==> config.mk <==
export PLATFORM = ihp-sg13g2
export DESIGN_NAME = arb_fifo_flat
export DESIGN_NICKNAME = d
export VERILOG_FILES = /design/src/rtl/arb_fifo_if.sv /design/src/rtl/arb_fifo.sv /design/src/flat_wrapper.sv
export SDC_FILE = /design/constraint.sdc
export NUM_CORES = 1
export LEC_CHECK = 0
export ABC_AREA = 1
export BUFFER_PORTS_ARGS = -buffer_cell sg13g2_buf_2
export CORE_MARGIN = 20
export CORE_UTILIZATION = 30
export DETAILED_ROUTE_END_ITERATION = 10
export HOLD_SLACK_MARGIN = 0.1
export PLACE_DENSITY_LB_ADDON = 0.15
export SLEW_MARGIN = 5
export SYNTH_ARGS = -nofsm -noshare
export SYNTH_HDL_FRONTEND = slang
export SYNTH_SLANG_ARGS = --single-unit
export TNS_END_PERCENT = 30
==> constraint.sdc <==
create_clock -name i_clk -period 1.6 [get_ports i_clk]
set_clock_uncertainty 0.15 [all_clocks]
set_input_delay 0.08 -clock i_clk [delete_from_list [all_inputs] [get_ports i_clk]]
set_output_delay 0.08 -clock i_clk [all_outputs]
set_load 0.02 [all_outputs]
==> src/rtl/arb_fifo_if.sv <==
// Handshake bundle between the write arbiter / read consumer and arb_fifo.
// master: arbiter plus consumer side; slave: the FIFO itself.
interface arb_fifo_if #(
  parameter int unsigned DATA_WIDTH = 8,
  parameter int unsigned DEPTH      = 16
);
  localparam int unsigned CountW = $clog2(DEPTH) + 1;

  logic                  i_we;
  logic [DATA_WIDTH-1:0] i_data;
  logic                  o_full;
  logic                  o_almost_full;
  logic                  i_re;
  logic [DATA_WIDTH-1:0] o_data;
  logic                  o_rvalid;
  logic                  o_empty;
  logic [CountW-1:0]     o_count;
  logic                  o_overflow;
  logic                  o_underflow;

  modport master (
    output i_we, i_data, i_re,
    input  o_full, o_almost_full, o_data, o_rvalid, o_empty, o_count, o_overflow, o_underflow
  );

  modport slave (
    input  i_we, i_data, i_re,
    output o_full, o_almost_full, o_data, o_rvalid, o_empty, o_count, o_overflow, o_underflow
  );
endinterface

==> src/rtl/arb_fifo.sv <==
// Synchronous FIFO behind the multi-writer arbiter, with registered read port and sticky
// overflow/underflow flags. Define ARB_FIFO_ALMOST_FULL_EN to drive o_almost_full.
module arb_fifo #(
  parameter int unsigned DATA_WIDTH        = 8,
  parameter int unsigned DEPTH             = 16,
  parameter int unsigned ALMOST_FULL_LEVEL = 12
) (
  input logic       i_clk,
  input logic       i_reset_n,
  arb_fifo_if.slave bus
);
  localparam int unsigned AW = $clog2(DEPTH);
  localparam int unsigned CW = AW + 1;

  if (DEPTH < 2 || (DEPTH & (DEPTH - 1)) != 0 ||
      ALMOST_FULL_LEVEL < 1 || ALMOST_FULL_LEVEL > DEPTH) begin : g_bad_param
    $error("arb_fifo: illegal DEPTH / ALMOST_FULL_LEVEL");
  end

  logic [DATA_WIDTH-1:0] mem_q [DEPTH];
  logic [AW-1:0]         wr_ptr_q, wr_ptr_d;
  logic [AW-1:0]         rd_ptr_q, rd_ptr_d;
  logic [CW-1:0]         count_q, count_d;
  logic [DATA_WIDTH-1:0] rdata_q, rdata_d;
  logic                  rvalid_q, rvalid_d;
  logic                  ovf_q, ovf_d;
  logic                  udf_q, udf_d;
  logic                  full, empty, rd_ok, wr_ok;

  assign empty = (count_q == '0);
  assign full  = (count_q == CW'(DEPTH));
  assign rd_ok = bus.i_re && !empty;
  // A read on the same edge frees the slot, so a full FIFO still takes the write.
  assign wr_ok = bus.i_we && (!full || rd_ok);

  always_comb begin
    wr_ptr_d = wr_ptr_q;
    rd_ptr_d = rd_ptr_q;
    count_d  = count_q;
    rdata_d  = rdata_q;
    rvalid_d = rd_ok;
    ovf_d    = ovf_q || (bus.i_we && !wr_ok);
    udf_d    = udf_q || (bus.i_re && !rd_ok);
    if (wr_ok) wr_ptr_d = wr_ptr_q + 1'b1;
    if (rd_ok) begin
      rd_ptr_d = rd_ptr_q + 1'b1;
      rdata_d  = mem_q[rd_ptr_q];
    end
    case ({wr_ok, rd_ok})
      2'b10:   count_d = count_q + 1'b1;
      2'b01:   count_d = count_q - 1'b1;
      default: count_d = count_q;
    endcase
  end

  always_ff @(posedge i_clk or negedge i_reset_n) begin
    if (!i_reset_n) begin
      wr_ptr_q <= '0;
      rd_ptr_q <= '0;
      count_q  <= '0;
      rdata_q  <= '0;
      rvalid_q <= 1'b0;
      ovf_q    <= 1'b0;
      udf_q    <= 1'b0;
    end else begin
      wr_ptr_q <= wr_ptr_d;
      rd_ptr_q <= rd_ptr_d;
      count_q  <= count_d;
      rdata_q  <= rdata_d;
      rvalid_q <= rvalid_d;
      ovf_q    <= ovf_d;
      udf_q    <= udf_d;
    end
  end

  // Storage is not reset; stale words are unreachable once the pointers clear.
  always_ff @(posedge i_clk) begin
    if (wr_ok) mem_q[wr_ptr_q] <= bus.i_data;
  end

  assign bus.o_full      = full;
  assign bus.o_empty     = empty;
  assign bus.o_count     = count_q;
  assign bus.o_data      = rdata_q;
  assign bus.o_rvalid    = rvalid_q;
  assign bus.o_overflow  = ovf_q;
  assign bus.o_underflow = udf_q;

`ifdef ARB_FIFO_ALMOST_FULL_EN
  assign bus.o_almost_full = (count_q >= CW'(ALMOST_FULL_LEVEL));
`else
  assign bus.o_almost_full = 1'b0;
`endif

endmodule

==> src/flat_wrapper.sv <==
// flat-port wrapper written by rule: the top's interface ports become plain ports
module arb_fifo_flat 
#(
  parameter int unsigned DATA_WIDTH        = 8,
  parameter int unsigned DEPTH             = 16,
  parameter int unsigned ALMOST_FULL_LEVEL = 12
)
  (i_clk, i_reset_n, bus_i_we, bus_i_data, bus_i_re, bus_o_full, bus_o_almost_full, bus_o_data, bus_o_rvalid, bus_o_empty, bus_o_count, bus_o_overflow, bus_o_underflow);
  arb_fifo_if #(.DATA_WIDTH(DATA_WIDTH), .DEPTH(DEPTH)) bus_i ();
  input logic i_clk;
  input logic i_reset_n;
  input wire logic [$bits(bus_i.i_we)-1:0] bus_i_we;
  input wire logic [$bits(bus_i.i_data)-1:0] bus_i_data;
  input wire logic [$bits(bus_i.i_re)-1:0] bus_i_re;
  output wire logic [$bits(bus_i.o_full)-1:0] bus_o_full;
  output wire logic [$bits(bus_i.o_almost_full)-1:0] bus_o_almost_full;
  output wire logic [$bits(bus_i.o_data)-1:0] bus_o_data;
  output wire logic [$bits(bus_i.o_rvalid)-1:0] bus_o_rvalid;
  output wire logic [$bits(bus_i.o_empty)-1:0] bus_o_empty;
  output wire logic [$bits(bus_i.o_count)-1:0] bus_o_count;
  output wire logic [$bits(bus_i.o_overflow)-1:0] bus_o_overflow;
  output wire logic [$bits(bus_i.o_underflow)-1:0] bus_o_underflow;
  assign bus_i.i_we = bus_i_we;
  assign bus_i.i_data = bus_i_data;
  assign bus_i.i_re = bus_i_re;
  assign bus_o_full = bus_i.o_full;
  assign bus_o_almost_full = bus_i.o_almost_full;
  assign bus_o_data = bus_i.o_data;
  assign bus_o_rvalid = bus_i.o_rvalid;
  assign bus_o_empty = bus_i.o_empty;
  assign bus_o_count = bus_i.o_count;
  assign bus_o_overflow = bus_i.o_overflow;
  assign bus_o_underflow = bus_i.o_underflow;
  arb_fifo #(.DATA_WIDTH(DATA_WIDTH), .DEPTH(DEPTH), .ALMOST_FULL_LEVEL(ALMOST_FULL_LEVEL)) u_core (.i_clk(i_clk), .i_reset_n(i_reset_n), .bus(bus_i));
endmodule
After elaboration in Yosys (flattened, before gate mapping)
Memories as Yosys holds them, arrays and structs flattened. A register that Yosys moved wholly into a read port is not among the register bits. Cells that the tools add are included.

Register bits: 16. RAM bits: 128. Input port bits: 12. Word-level logic and storage cells: 31. Memories kept: 1.

Memory list: u_core.mem_q (words 16, bits a word 8, rd ports 1, clocked after Yosys merged registers in 1, wr ports 1, RTL line arb_fifo.sv:20) `logic [DATA_WIDTH-1:0] mem_q [DEPTH];`.

$add $sub $neg: 4. Equality and inequality tests: 3. Muxes and demuxes: 3. Reductions and logical operators: 14.

Operators by type and width (count): one-hot mux 5 bit (2 select lines) (1); adder 4 x 1 -> 4 bit (second input constant) (2); adder 5 x 1 -> 5 bit (second input constant) (1); == test 5 bit (second input constant) (1); logical NOT 1 bit (5); logical NOT 5 bit (1); subtractor 5 x 1 -> 5 bit (second input constant) (1); logical AND 1 bit (4); logical OR 1 bit (3); == test 2 x 1 -> 1 bit (second input constant) (1); == test 2 bit (second input constant) (1); two-way mux 1 bit (2); nonzero test 2 bit (1).

Longest topological paths before layout
Gate-level depths: netlist of run 1.

Depth after elaboration: 8. Depth in mapped cells: 13. Depth with buffers taken out: 12.

Least setup slack after synthesis of run 1
OpenSTA, ideal clock, no wires.

Path kind: register to register. From: register u_core.count_q[0] (netlist: u_core.bus.o_count[0]). To: memory u_core.mem_q[7][7]. Library setup time: 0.126 ns. Data arrival time: 1.141 ns. Required time: 1.324 ns. Path slack: 0.183 ns. Cell stages (with the launch flop): 14. Buffers on the path: 1. Clock period less this slack: 1.417 ns. Cell sequence: dfrbpq_1 > nor2_2 > and2_1 > inv_2 > nor2_2 > nand2b_2 > nand2_2 > nor2_2 > nand2_2 > inv_4 > nand2_2 > buf_8 > nand2_1 > o21ai_1.

Elaborated cells on any way between the ends: 9. Classes of those cells: eq/ne (1); mux (2); reduce/logical (6).

RTL lines: from (decl) (RTL line arb_fifo.sv:23) `logic [CW-1:0] count_q, count_d;`; from (signal assigned) (RTL line arb_fifo.sv:68) `count_q <= count_d;`; == test 5 bit (RTL line arb_fifo.sv:31) `assign full = (count_q == CW'(DEPTH));`; named net bus_o_full (RTL line flat_wrapper.sv:15) `output wire logic [$bits(bus_i.o_full)-1:0] bus_o_full;`; logical NOT 1 bit (RTL line arb_fifo.sv:34) `assign wr_ok = bus.i_we && (!full || rd_ok);`; logical OR 1 bit (RTL line arb_fifo.sv:34); logical AND 1 bit (RTL line arb_fifo.sv:34); two-way mux 1 bit (RTL line arb_fifo.sv:78) `if (wr_ok) mem_q[wr_ptr_q] <= bus.i_data;`; two-way mux 1 bit (not written as such) (RTL line arb_fifo.sv:78); to (decl) (RTL line arb_fifo.sv:20).

The timed path passes the listed nets, and every way through them passes these cells.

Worst setup path in the final report of run 1
From: register u_core.count_q[3] (netlist: u_core.bus.o_count[3]). To: memory u_core.mem_q[1][2].

Word-level cells in the longest chain between the ends: 7. Elaborated cells on any way between the ends: 9. Classes of those cells: eq/ne (1); mux (2); reduce/logical (6).

Ends and longest elaborated chain: logical NOT 5 bit (RTL line arb_fifo.sv:30) `assign empty = (count_q == '0);`; logical NOT 1 bit (RTL line arb_fifo.sv:32) `assign rd_ok = bus.i_re && !empty;`; logical AND 1 bit (RTL line arb_fifo.sv:32); logical OR 1 bit * (RTL line arb_fifo.sv:34); logical AND 1 bit * (RTL line arb_fifo.sv:34); two-way mux 1 bit * (RTL line arb_fifo.sv:78); two-way mux 1 bit (not written as such) * (RTL line arb_fifo.sv:78).

Every way passes the cells marked *; elsewhere a longest branch is shown, timed or not.

==> impl_metrics.csv, run 1 <==
group,metric,value,unit
critical_path,start_kind,"register",
timing,worst_pin_slew,0.323,ns
critical_path,cp.required,1.68,ns
floorplanning,die_x,249,um
timing,period_share,0.927,
critical_path,worstSetupPathType,"reg2reg",
routing,vias,5775,
power_and_ir_drop,p_int,12.3,mW
routing,first_pass_iters,4,
grt,grt_usage,0.0606,
cells_and_area,fin_cells,1059,
yosys,yosysSeqAreaShare,0.566,
critical_path,cp_slowest_cell,"dfrbpq_1",
placed_design,place_area,14700,sq um
power_and_ir_drop,net-switching-power,4.37,mW
routing,drt-initial-drc-count,179,
critical_path,critPathTopFamily,"simple AND/OR/NAND/NOR gates",
cells_and_area,area_growth_syn_to_layout,25.1,%
clocking,clkSlewWorstSetupHoldPaths,0.03,ns
routing,postRouteAntennaNets,0,
floorplanning,coreArea,42600,sq um
critical_path,cp.buffers_inverters,4,
grt,grt-ovfl-total,0,
timing,rsz0062_at_grt,"true",
clocking,cts_buffers,49,
critical_path,crit_arrival,1.57,ns
timing,tns,0,ns
critical_path,crit_fanout,4,
power_and_ir_drop,p_per_area,1010,nW/um^2
timing,finalSetupViolCount,0,
critical_path,end_kind,"register",
floorplanning,nWellTaps,0,
min_path,hold_path.class,"reg2reg",
status,outcome,"complete, but fails checks",
power_and_ir_drop,ir_drop,14000,uV
floorplanning,io_pins,31,
yosys,ys_ff_latch,152,
power_and_ir_drop,p_leak,1720,nW
clocking,cts_tree,"done",
critical_path,slowest_delay,0.21,ns
grt,antenna_found_initial,0,
routing,vias_per_cell,5.45,
placed_design,routabilityCongestion,0.473,
placed_design,place_inst,988,
grt,grt_pass1_vias,6321,
placed_design,pre_cts_ws,0.0903,ns
grt,grt_pass1_wl,42400,um
clocking,insertion_delay,0.37,ns
routing,wire_per_inst,26.0,um
power_and_ir_drop,netSwitchingFraction,0.262,
cells_and_area,finalInstanceArea,16500,sq um
timing,drv_fanout,1,
yosys,syn_inst,781,
timing,slew_violations,0,
cells_and_area,fin_nets,1065,
floorplanning,initial_core_util,0.309,
floorplanning,dieArea,62200,sq um
timing,fmax,674,MHz
critical_path,cp_cell_sequence,"nor2_2, and2_1, inv_2, nor2_2, nand2b_2, nand2_2, buf_1, nor3_2, buf_4, nand2_2, buf_1, o21ai_1",
cells_and_area,drive_above_1_share,0.171,
cells_and_area,nFillCells,2725,
yosys,synth_warnings,1,
timing,slew_headroom,0.871,
power_and_ir_drop,comb_power_share,0.248,
clocking,clockBufferDepth,3,
routing,drcViolationCount,0,
routing,wl,27500,um
yosys,avgSynthCellArea,16.8,sq um
clocking,cts.sinks,152,
placed_design,place.port_buffers,29,
yosys,ys_types,27,
power_and_ir_drop,seq_power_share,0.494,
cells_and_area,antenna_cells,0,
placed_design,dp_hpwl,20900,um
floorplanning,fp.dieH,249,um
timing,hold_viol_final,0,
yosys,syn_area,13200,sq um
clocking,cts-root-buf,"buf_8",
power_and_ir_drop,p_clk_frac,0.257,
status,violations,"fanout limit",
timing,layout_setup_ws,0.117,ns
run,cap_violations,0,
grt,grt_max_degree,17,
cells_and_area,final_util,0.386,
timing,period_needed,1.48,ns
floorplanning,fp-row-count,54,
clocking,h-tree-depth,5,
cells in the mapped netlist:
| cell | count | area (sq um) |
|---|---|---|
| a21o_1 | 7 | 88.9 |
| a21oi_1 | 35 | 318 |
| a221oi_1 | 4 | 58.1 |
| a22oi_1 | 7 | 75.9 |
| and2_1 | 3 | 27.2 |
| buf_1 | 23 | 167 |
| buf_2 | 9 | 81.6 |
| buf_4 | 3 | 43.5 |
| buf_8 | 13 | 307 |
| dfrbpq_1 | 152 | 7450 |
| inv_1 | 28 | 152 |
| inv_2 | 1 | 7.26 |
| inv_4 | 1 | 10.9 |
| nand2_1 | 142 | 1030 |
| nand2_2 | 44 | 479 |
| nand2b_1 | 57 | 517 |
| nand2b_2 | 1 | 14.5 |
| nand3_1 | 73 | 662 |
| nor2_1 | 16 | 116 |
| nor2_2 | 5 | 54.4 |
| nor2b_1 | 2 | 18.1 |
| nor3_2 | 3 | 49.0 |
| o21ai_1 | 140 | 1270 |
| tiehi | 1 | 7.26 |
| tielo | 1 | 7.26 |
| xnor2_1 | 9 | 131 |
| xor2_1 | 1 | 14.5 |
layer usage:
metal | part of all wire | GRT usage | wire length (um)
Metal3 | 0.50 | 0.113 | 13800
Metal2 | 0.49 | 0.131 | 13600
Metal4 | 0.0050 | 0 | 139
Metal5 | 0 | 0 | 0
cell type report:
cell class                 instances  area [sq um]  share of cell area
tie                              129           936              0.0569
inverter                          30           171              0.0104
clock inverter                     8          43.5             0.00265
clock buffer                      49          1500              0.0914
timing repair buffer             142          1440              0.0873
multi-input combinational        549          4920               0.299
sequential                       152          7450               0.452
worst reg2reg max path, stage by stage (launching register included):
cell      delay (ns)
dfrbpq_1        0.21
nor2_2          0.06
and2_1          0.08
inv_2           0.03
nor2_2          0.04
nand2b_2        0.05
nand2_2         0.10
buf_1           0.10
nor3_2          0.08
buf_4           0.15
nand2_2         0.10
buf_1           0.13
o21ai_1         0.09
power groups by stage:
stage | sequential (mW) | combinational (mW) | clock, mW
2_1_floorplan | 8.13 | 2.74 | 0
3_3_place_gp | 8.33 | 4.12 | 0
3_5_place_dp | 8.32 | 4.14 | 0
4_1_cts | 8.28 | 4.19 | 4.35
5_1_grt | 8.41 | 4.72 | 4.54
6_report | 8.26 | 4.15 | 4.29
flip-flops by register name (all words and copies together), names as in the netlist:
name                    count
u_core.bus.o_count          5
u_core.bus.o_data           8
u_core.bus.o_overflow       1
u_core.bus.o_rvalid         1
u_core.bus.o_underflow      1
u_core.mem_q              128
u_core.rd_ptr_q             4
u_core.wr_ptr_q             4
cell usage in the layout, fill, tap and decap left out, types with 35 or more instances in the layout:
cell type,n
nand2_2,44
nand3_1,73
nand2_1,142
dfrbpq_1,152
buf_8,40
buf_2,58
inv_1,36
o21ai_1,140
nand2b_1,57
tiehi,128
buf_1,54
a21oi_1,35
final timing paths:
check,start,cells past startpoint,to,slack (ns)
worst max-delay path,u_core.bus.o_count[3],12,u_core.mem_q[1][2],0.12
worst min-delay path,u_core.bus.o_underflow,1,u_core.bus.o_underflow,0.13
worst max register to register,u_core.bus.o_count[3],12,u_core.mem_q[1][2],0.12
worst min register to register,u_core.bus.o_underflow,1,u_core.bus.o_underflow,0.13
max in group asynchronous,i_reset_n,3,u_core.bus.o_data[7],0.79
min in group asynchronous,i_reset_n,2,u_core.bus.o_count[4],0.16
repair_timing:
action	CTS	global route
endpoints found under the hold margin	134	0
gates resized for setup	0	10
hold buffers	11	0
setup endpoints to repair	0	27
setup buffers	0	3
per-stage QoR:
stage               power, mW  hold slack, ns
detailed placement       12.5           0.125
floorplan                10.9          0.0270
global placement         12.4           0.121
finish                   16.7           0.132
global route             17.7           0.137
CTS                      16.8           0.131
kinds of logic (layout without fill, tap and decap cells):
kind of cell    count (synthesis)  count (layout)  share of synthesized area
flops                         152             152                      0.566
simple gates                  346             346                      0.226
other cells                     2             129                    0.00110
xor+xnor                       10              10                     0.0110
buf+inv                        78             229                     0.0585
compound gates                193             193                      0.138
No activity file was read; power rests on OpenSTA's default activity.
==> inputs of run 2 (changes only) <==
--- a/config.mk
+++ b/config.mk
@@ -9,6 +9,7 @@
 export BUFFER_PORTS_ARGS = -buffer_cell sg13g2_buf_2
 export CORE_MARGIN = 20
 export CORE_UTILIZATION = 30
+export CTS_BUF_LIST = sg13g2_buf_8
 export DETAILED_ROUTE_END_ITERATION = 10
 export HOLD_SLACK_MARGIN = 0.1
 export PLACE_DENSITY_LB_ADDON = 0.15
==> impl_metrics.csv, run 2 (same netlist as run 1, synthesis figures left out) <==
group,metric,value,unit
cells_and_area,top_register,"u_core.mem_q",
power_and_ir_drop,seq_power_share,0.521,
placed_design,place_inst,988,
grt,grt_usage,0.0606,
clocking,cts_buffers,49,
status,violations,"fanout limit",
floorplanning,die_x,249,um
cells_and_area,drive_above_1_share,0.172,
grt,grt_max_degree,17,
timing,slew_violations,0,
power_and_ir_drop,netSwitchingFraction,0.268,
routing,wl,27400,um
timing,period_needed,1.47,ns
cells_and_area,antenna_cells,0,
placed_design,place.port_buffers,29,
timing,slew_headroom,0.872,
power_and_ir_drop,p_per_area,986,nW/um^2
critical_path,crit_arrival,1.51,ns
timing,worst_pin_slew,0.321,ns
clocking,insertion_delay,0.30,ns
routing,wire_per_inst,26.0,um
routing,vias_per_cell,5.43,
clocking,clkSlewWorstSetupHoldPaths,0.03,ns
placed_design,dp_hpwl,20900,um
floorplanning,initial_core_util,0.309,
floorplanning,fp.dieH,249,um
power_and_ir_drop,comb_power_share,0.262,
cells_and_area,final_common_cell,"dfrbpq_1",
cells_and_area,final_cell_mix,"152 x dfrbpq_1, 142 x nand2_1, 140 x o21ai_1, 128 x tiehi, 73 x nand3_1",
timing,rsz0062_at_grt,"false",
clocking,clockBufferDepth,3,
cells_and_area,fin_cells,1057,
cells_and_area,largest_register_ffs,128,
floorplanning,io_pins,31,
critical_path,worstSetupPathType,"reg2reg",
routing,first_pass_iters,4,
cells_and_area,fin_nets,1063,
timing,hold_viol_final,0,
clocking,h-tree-depth,5,
floorplanning,coreArea,42600,sq um
critical_path,rr_worst_depth,9,
critical_path,crit_path_start,"u_core.rd_ptr_q[1]",
grt,grt_pass1_vias,6332,
grt,grt_pass1_wl,42300,um
timing,drv_fanout,1,
clocking,cts-root-buf,"buf_8",
critical_path,worstSetupEndpoint,"u_core.bus.o_data[0]",
critical_path,end_kind,"register",
power_and_ir_drop,ir_drop,23700,uV
status,outcome,"complete, but fails checks",
grt,grt-ovfl-total,0,
power_and_ir_drop,net-switching-power,4.25,mW
timing,fmax,681,MHz
critical_path,cp.required,1.64,ns
floorplanning,nWellTaps,0,
cells_and_area,area_growth_syn_to_layout,22.3,%
routing,drt-initial-drc-count,171,
timing,tns,0,ns
floorplanning,fp-row-count,54,
critical_path,reg2reg_from,"u_core.rd_ptr_q[1]",
power_and_ir_drop,p_int,11.6,mW
grt,antenna_found_initial,0,
placed_design,routabilityCongestion,0.473,
clocking,cts.sinks,152,
routing,vias,5744,
floorplanning,dieArea,62200,sq um
routing,postRouteAntennaNets,0,
clocking,cts_tree,"done",
timing,timing.hold.ws,0.132,ns
min_path,hold_path.class,"reg2reg",
critical_path,rrSetupSlack,0.13,ns
critical_path,crit_fanout,7,
routing,drcViolationCount,0,
power_and_ir_drop,p_leak,1730,nW
run,cap_violations,0,
timing,finalSetupViolCount,0,
timing,period_share,0.918,
critical_path,start_kind,"register",
power_and_ir_drop,p_clk_frac,0.217,
critical_path,r2r_end,"u_core.bus.o_data[0]",
run 2: changes by cell type in the layout (fill, tap and decap cells not counted), sizes merged:
cell,delta
buf,-2
run 2: routing by layer:
layer	routed length, um	GRT usage
Metal2	13600	0.132
Metal3	13800	0.112
Metal5	0	0
Metal4	96	0
run 2: how the worst min path moves through the flow:
stage,to,startpoint,depth (start not counted),slack (ns)
6_report,u_core.bus.o_underflow,u_core.bus.o_underflow,1,0.13
5_1_grt,u_core.mem_q[5][5],u_core.mem_q[5][5],2,0.15
4_1_cts,u_core.bus.o_underflow,u_core.bus.o_underflow,1,0.13
3_5_place_dp,u_core.bus.o_underflow,u_core.bus.o_underflow,1,0.12
3_3_place_gp,u_core.bus.o_underflow,u_core.bus.o_underflow,1,0.12
2_1_floorplan,u_core.bus.o_count[0],i_reset_n,0,0.03
run 2: critical path: stages (launching register included):
cell,delay [ns]
dfrbpq_1,0.20
inv_1,0.12
nor2_1,0.10
buf_2,0.15
buf_2,0.15
a22oi_1,0.09
nand3_1,0.05
nand3_1,0.14
a21oi_1,0.11
a21o_1,0.08
run 2: area by class of cell:
type                            count  area (sq um)
Fill cell                        2759         26500
Sequential cell                   152          7450
Clock inverter                      8          43.5
Inverter                           30           171
Tie cell                          129           936
Clock buffer                       49          1160
Timing Repair Buffer              140          1410
Multi-Input combinational cell    549          4920
run 2: metrics by stage:
step                      total power [mW]  area (sq um)   util  worst slack [ns]
final                                 15.9         16100  0.377             0.131
after global routing                  16.8         16100  0.377           0.00103
after CTS                             16.0         16100  0.377            0.0706
after detailed placement              12.5         14700  0.344            0.0903
after global placement                12.4         14700  0.344             0.112
after floorplan                       10.9         14100      -             0.183
run 2: what timing repair did:
item                                    in CTS  in global routing
endpoints found under the setup margin       0                 24
gates resized for setup                      0                  9
setup buffers                                0                  1
hold endpoints to repair                    74                  0
hold buffers                                11                  0
run 2: power by group through the flow:
stage	Sequential (mW)	Clock [mW]	Combinational, mW
floorplan	8.13	0	2.74
global placement	8.33	0	4.12
detailed placement	8.32	0	4.14
CTS	8.28	3.50	4.19
global route	8.41	3.69	4.71
finish	8.26	3.44	4.15
==> inputs of run 3 (changes only) <==
--- a/config.mk
+++ b/config.mk
@@ -6,13 +6,13 @@
 export NUM_CORES = 1
 export LEC_CHECK = 0
 export ABC_AREA = 1
+export ABC_CLOCK_PERIOD_IN_PS = 1600
 export BUFFER_PORTS_ARGS = -buffer_cell sg13g2_buf_2
 export CORE_MARGIN = 20
 export CORE_UTILIZATION = 30
 export CTS_BUF_LIST = sg13g2_buf_8
 export DETAILED_ROUTE_END_ITERATION = 10
 export HOLD_SLACK_MARGIN = 0.1
-export PLACE_DENSITY_LB_ADDON = 0.15
 export SLEW_MARGIN = 5
 export SYNTH_ARGS = -nofsm -noshare
 export SYNTH_HDL_FRONTEND = slang
==> impl_metrics.csv, run 3 (same netlist as run 1, synthesis figures left out) <==
group,metric,value,unit
min_path,hold_path.class,"reg2reg",
floorplanning,die_x,249,um
placed_design,routabilityCongestion,0.472,
clocking,h-tree-depth,5,
run,cap_violations,0,
routing,drt-initial-drc-count,263,
cells_and_area,fin_nets,1064,
grt,grt_usage,0.0564,
timing,period_share,0.969,
grt,grt_pass1_vias,6290,
cells_and_area,area_growth_syn_to_layout,21.5,%
floorplanning,initial_core_util,0.309,
power_and_ir_drop,ir_drop,39900,uV
critical_path,critPathTopFamily,"simple AND/OR/NAND/NOR gates",
routing,vias_per_cell,5.69,
critical_path,cp_cell_sequence,"nor2_2, and2_1, inv_2, nor2_2, nand2b_2, nand2_2, nor3_2, buf_1, nand2_2, buf_1, o21ai_1",
cells_and_area,antenna_cells,0,
timing,worst_pin_slew,0.274,ns
clocking,cts_buffers,49,
timing,tns,0,ns
clocking,clkSlewWorstSetupHoldPaths,0.03,ns
critical_path,end_kind,"register",
placed_design,place.port_buffers,29,
routing,wl_metal2,12900,um
timing,period_needed,1.55,ns
placed_design,dp_hpwl,19400,um
routing,postRouteAntennaNets,0,
routing,wire_per_inst,24.5,um
cells_and_area,top_register,"u_core.mem_q",
timing,drv_fanout,1,
status,outcome,"complete, but fails checks",
cells_and_area,nFillCells,2734,
cells_and_area,drive_above_1_share,0.156,
critical_path,start_kind,"register",
critical_path,worstSetupPathType,"reg2reg",
grt,antenna_found_initial,0,
power_and_ir_drop,p_leak,1740,nW
placed_design,place_inst,977,
critical_path,crit_fanout,7,
clocking,insertion_delay,0.31,ns
grt,grt-ovfl-total,0,
routing,vias,6019,
floorplanning,nWellTaps,0,
cells_and_area,final_cell_mix,"152 x dfrbpq_1, 142 x nand2_1, 140 x o21ai_1, 128 x tiehi, 73 x nand3_1",
timing,rsz0062_at_grt,"true",
grt,grt_max_degree,17,
timing,slew_headroom,0.891,
critical_path,crit_arrival,1.56,ns
clocking,cts_tree,"done",
floorplanning,fp.dieH,249,um
status,violations,"fanout limit",
critical_path,rr_worst_depth,11,
floorplanning,dieArea,62200,sq um
grt,grt_pass1_wl,40400,um
timing,timing.hold.ws,0.134,ns
critical_path,cp_slowest_cell,"dfrbpq_1",
routing,drcViolationCount,0,
min_path,min_path_cells,2,
clocking,clockBufferDepth,3,
cells_and_area,fin_cells,1058,
timing,hold_viol_final,0,
floorplanning,fp-row-count,54,
cells_and_area,final_common_cell,"dfrbpq_1",
cells_and_area,seqCellArea,7450,sq um
routing,wl,25900,um
routing,routed-wl-metal3,12100,um
power_and_ir_drop,p_per_area,983,nW/um^2
timing,finalSetupViolCount,0,
critical_path,slowest_delay,0.23,ns
routing,first_pass_iters,4,
clocking,cts.sinks,152,
cells_and_area,multiInputGateArea,4930,sq um
floorplanning,coreArea,42600,sq um
critical_path,cp.required,1.61,ns
critical_path,crit_cells,11,
floorplanning,io_pins,31,
critical_path,cp.buffers_inverters,3,
clocking,cts-root-buf,"buf_8",
routing,wl_metal4,909,um
timing,slew_violations,0,
timing,fmax,645,MHz
cells_and_area,largest_register_ffs,128,
## run 3: changes by cell type in the layout (fill, tap and decap cells not counted), sizes merged
cell	previous run	this run
dlygate4sd3	11	12
## run 3: where the power goes
part | internal [mW] | switching [mW]
combinational | 1.67 | 2.33
sequential | 7.57 | 0.691
clock | 2.25 | 1.19
## run 3: through the flow
stage	power [mW]	area [sq um]	util	setup slack (ns)
finish	15.7	16000	0.375	0.0488
global route	16.6	16000	0.375	-0.0411
CTS	15.7	15900	0.372	0.0404
detailed placement	12.2	14500	0.339	0.0563
global placement	12.1	14500	0.339	0.0945
floorplan	10.9	14100	-	0.183
## run 3: metal layers
metal   up-vias  global-route usage
Metal5        -                   0
Metal4        2             0.00254
Metal3      110              0.0957
Metal2     2754               0.131
Metal1     3153                   -
## run 3: tightest hold or removal path: stages, from the launching register on
cell and delay (ns):
dfrbpq_1 0.17, nand2_1 0.04, o21ai_1 0.04
## run 3: area by class of cell
cell class                      instances  area share
Timing Repair Buffer                  141      0.0817
Tie cell                              129      0.0586
Clock buffer                           49      0.0723
Inverter                               30      0.0107
Clock inverter                          8     0.00272
Sequential cell                       152       0.466
Multi-Input combinational cell        549       0.308
## run 3: path summary, 6_finish.rpt
| path | from | to | slack (ns) |
|---|---|---|---|
| setup / recovery | u_core.bus.o_count[1] | u_core.mem_q[9][1] | 0.05 |
| hold / removal | u_core.mem_q[9][7] | u_core.mem_q[9][7] | 0.13 |
| setup reg to reg | u_core.bus.o_count[1] | u_core.mem_q[9][1] | 0.05 |
| hold reg to reg | u_core.mem_q[9][7] | u_core.mem_q[9][7] | 0.13 |
| max in group asynchronous | i_reset_n | u_core.wr_ptr_q[3] | 0.76 |
| min in group asynchronous | i_reset_n | u_core.bus.o_data[7] | 0.22 |
## run 3: repair_timing
action | in CTS | in global routing
gates resized for setup | 0 | 15
endpoints found under the setup margin | 0 | 119
hold buffers | 12 | 0
setup buffers | 0 | 12
endpoints found under the hold margin | 89 | 0
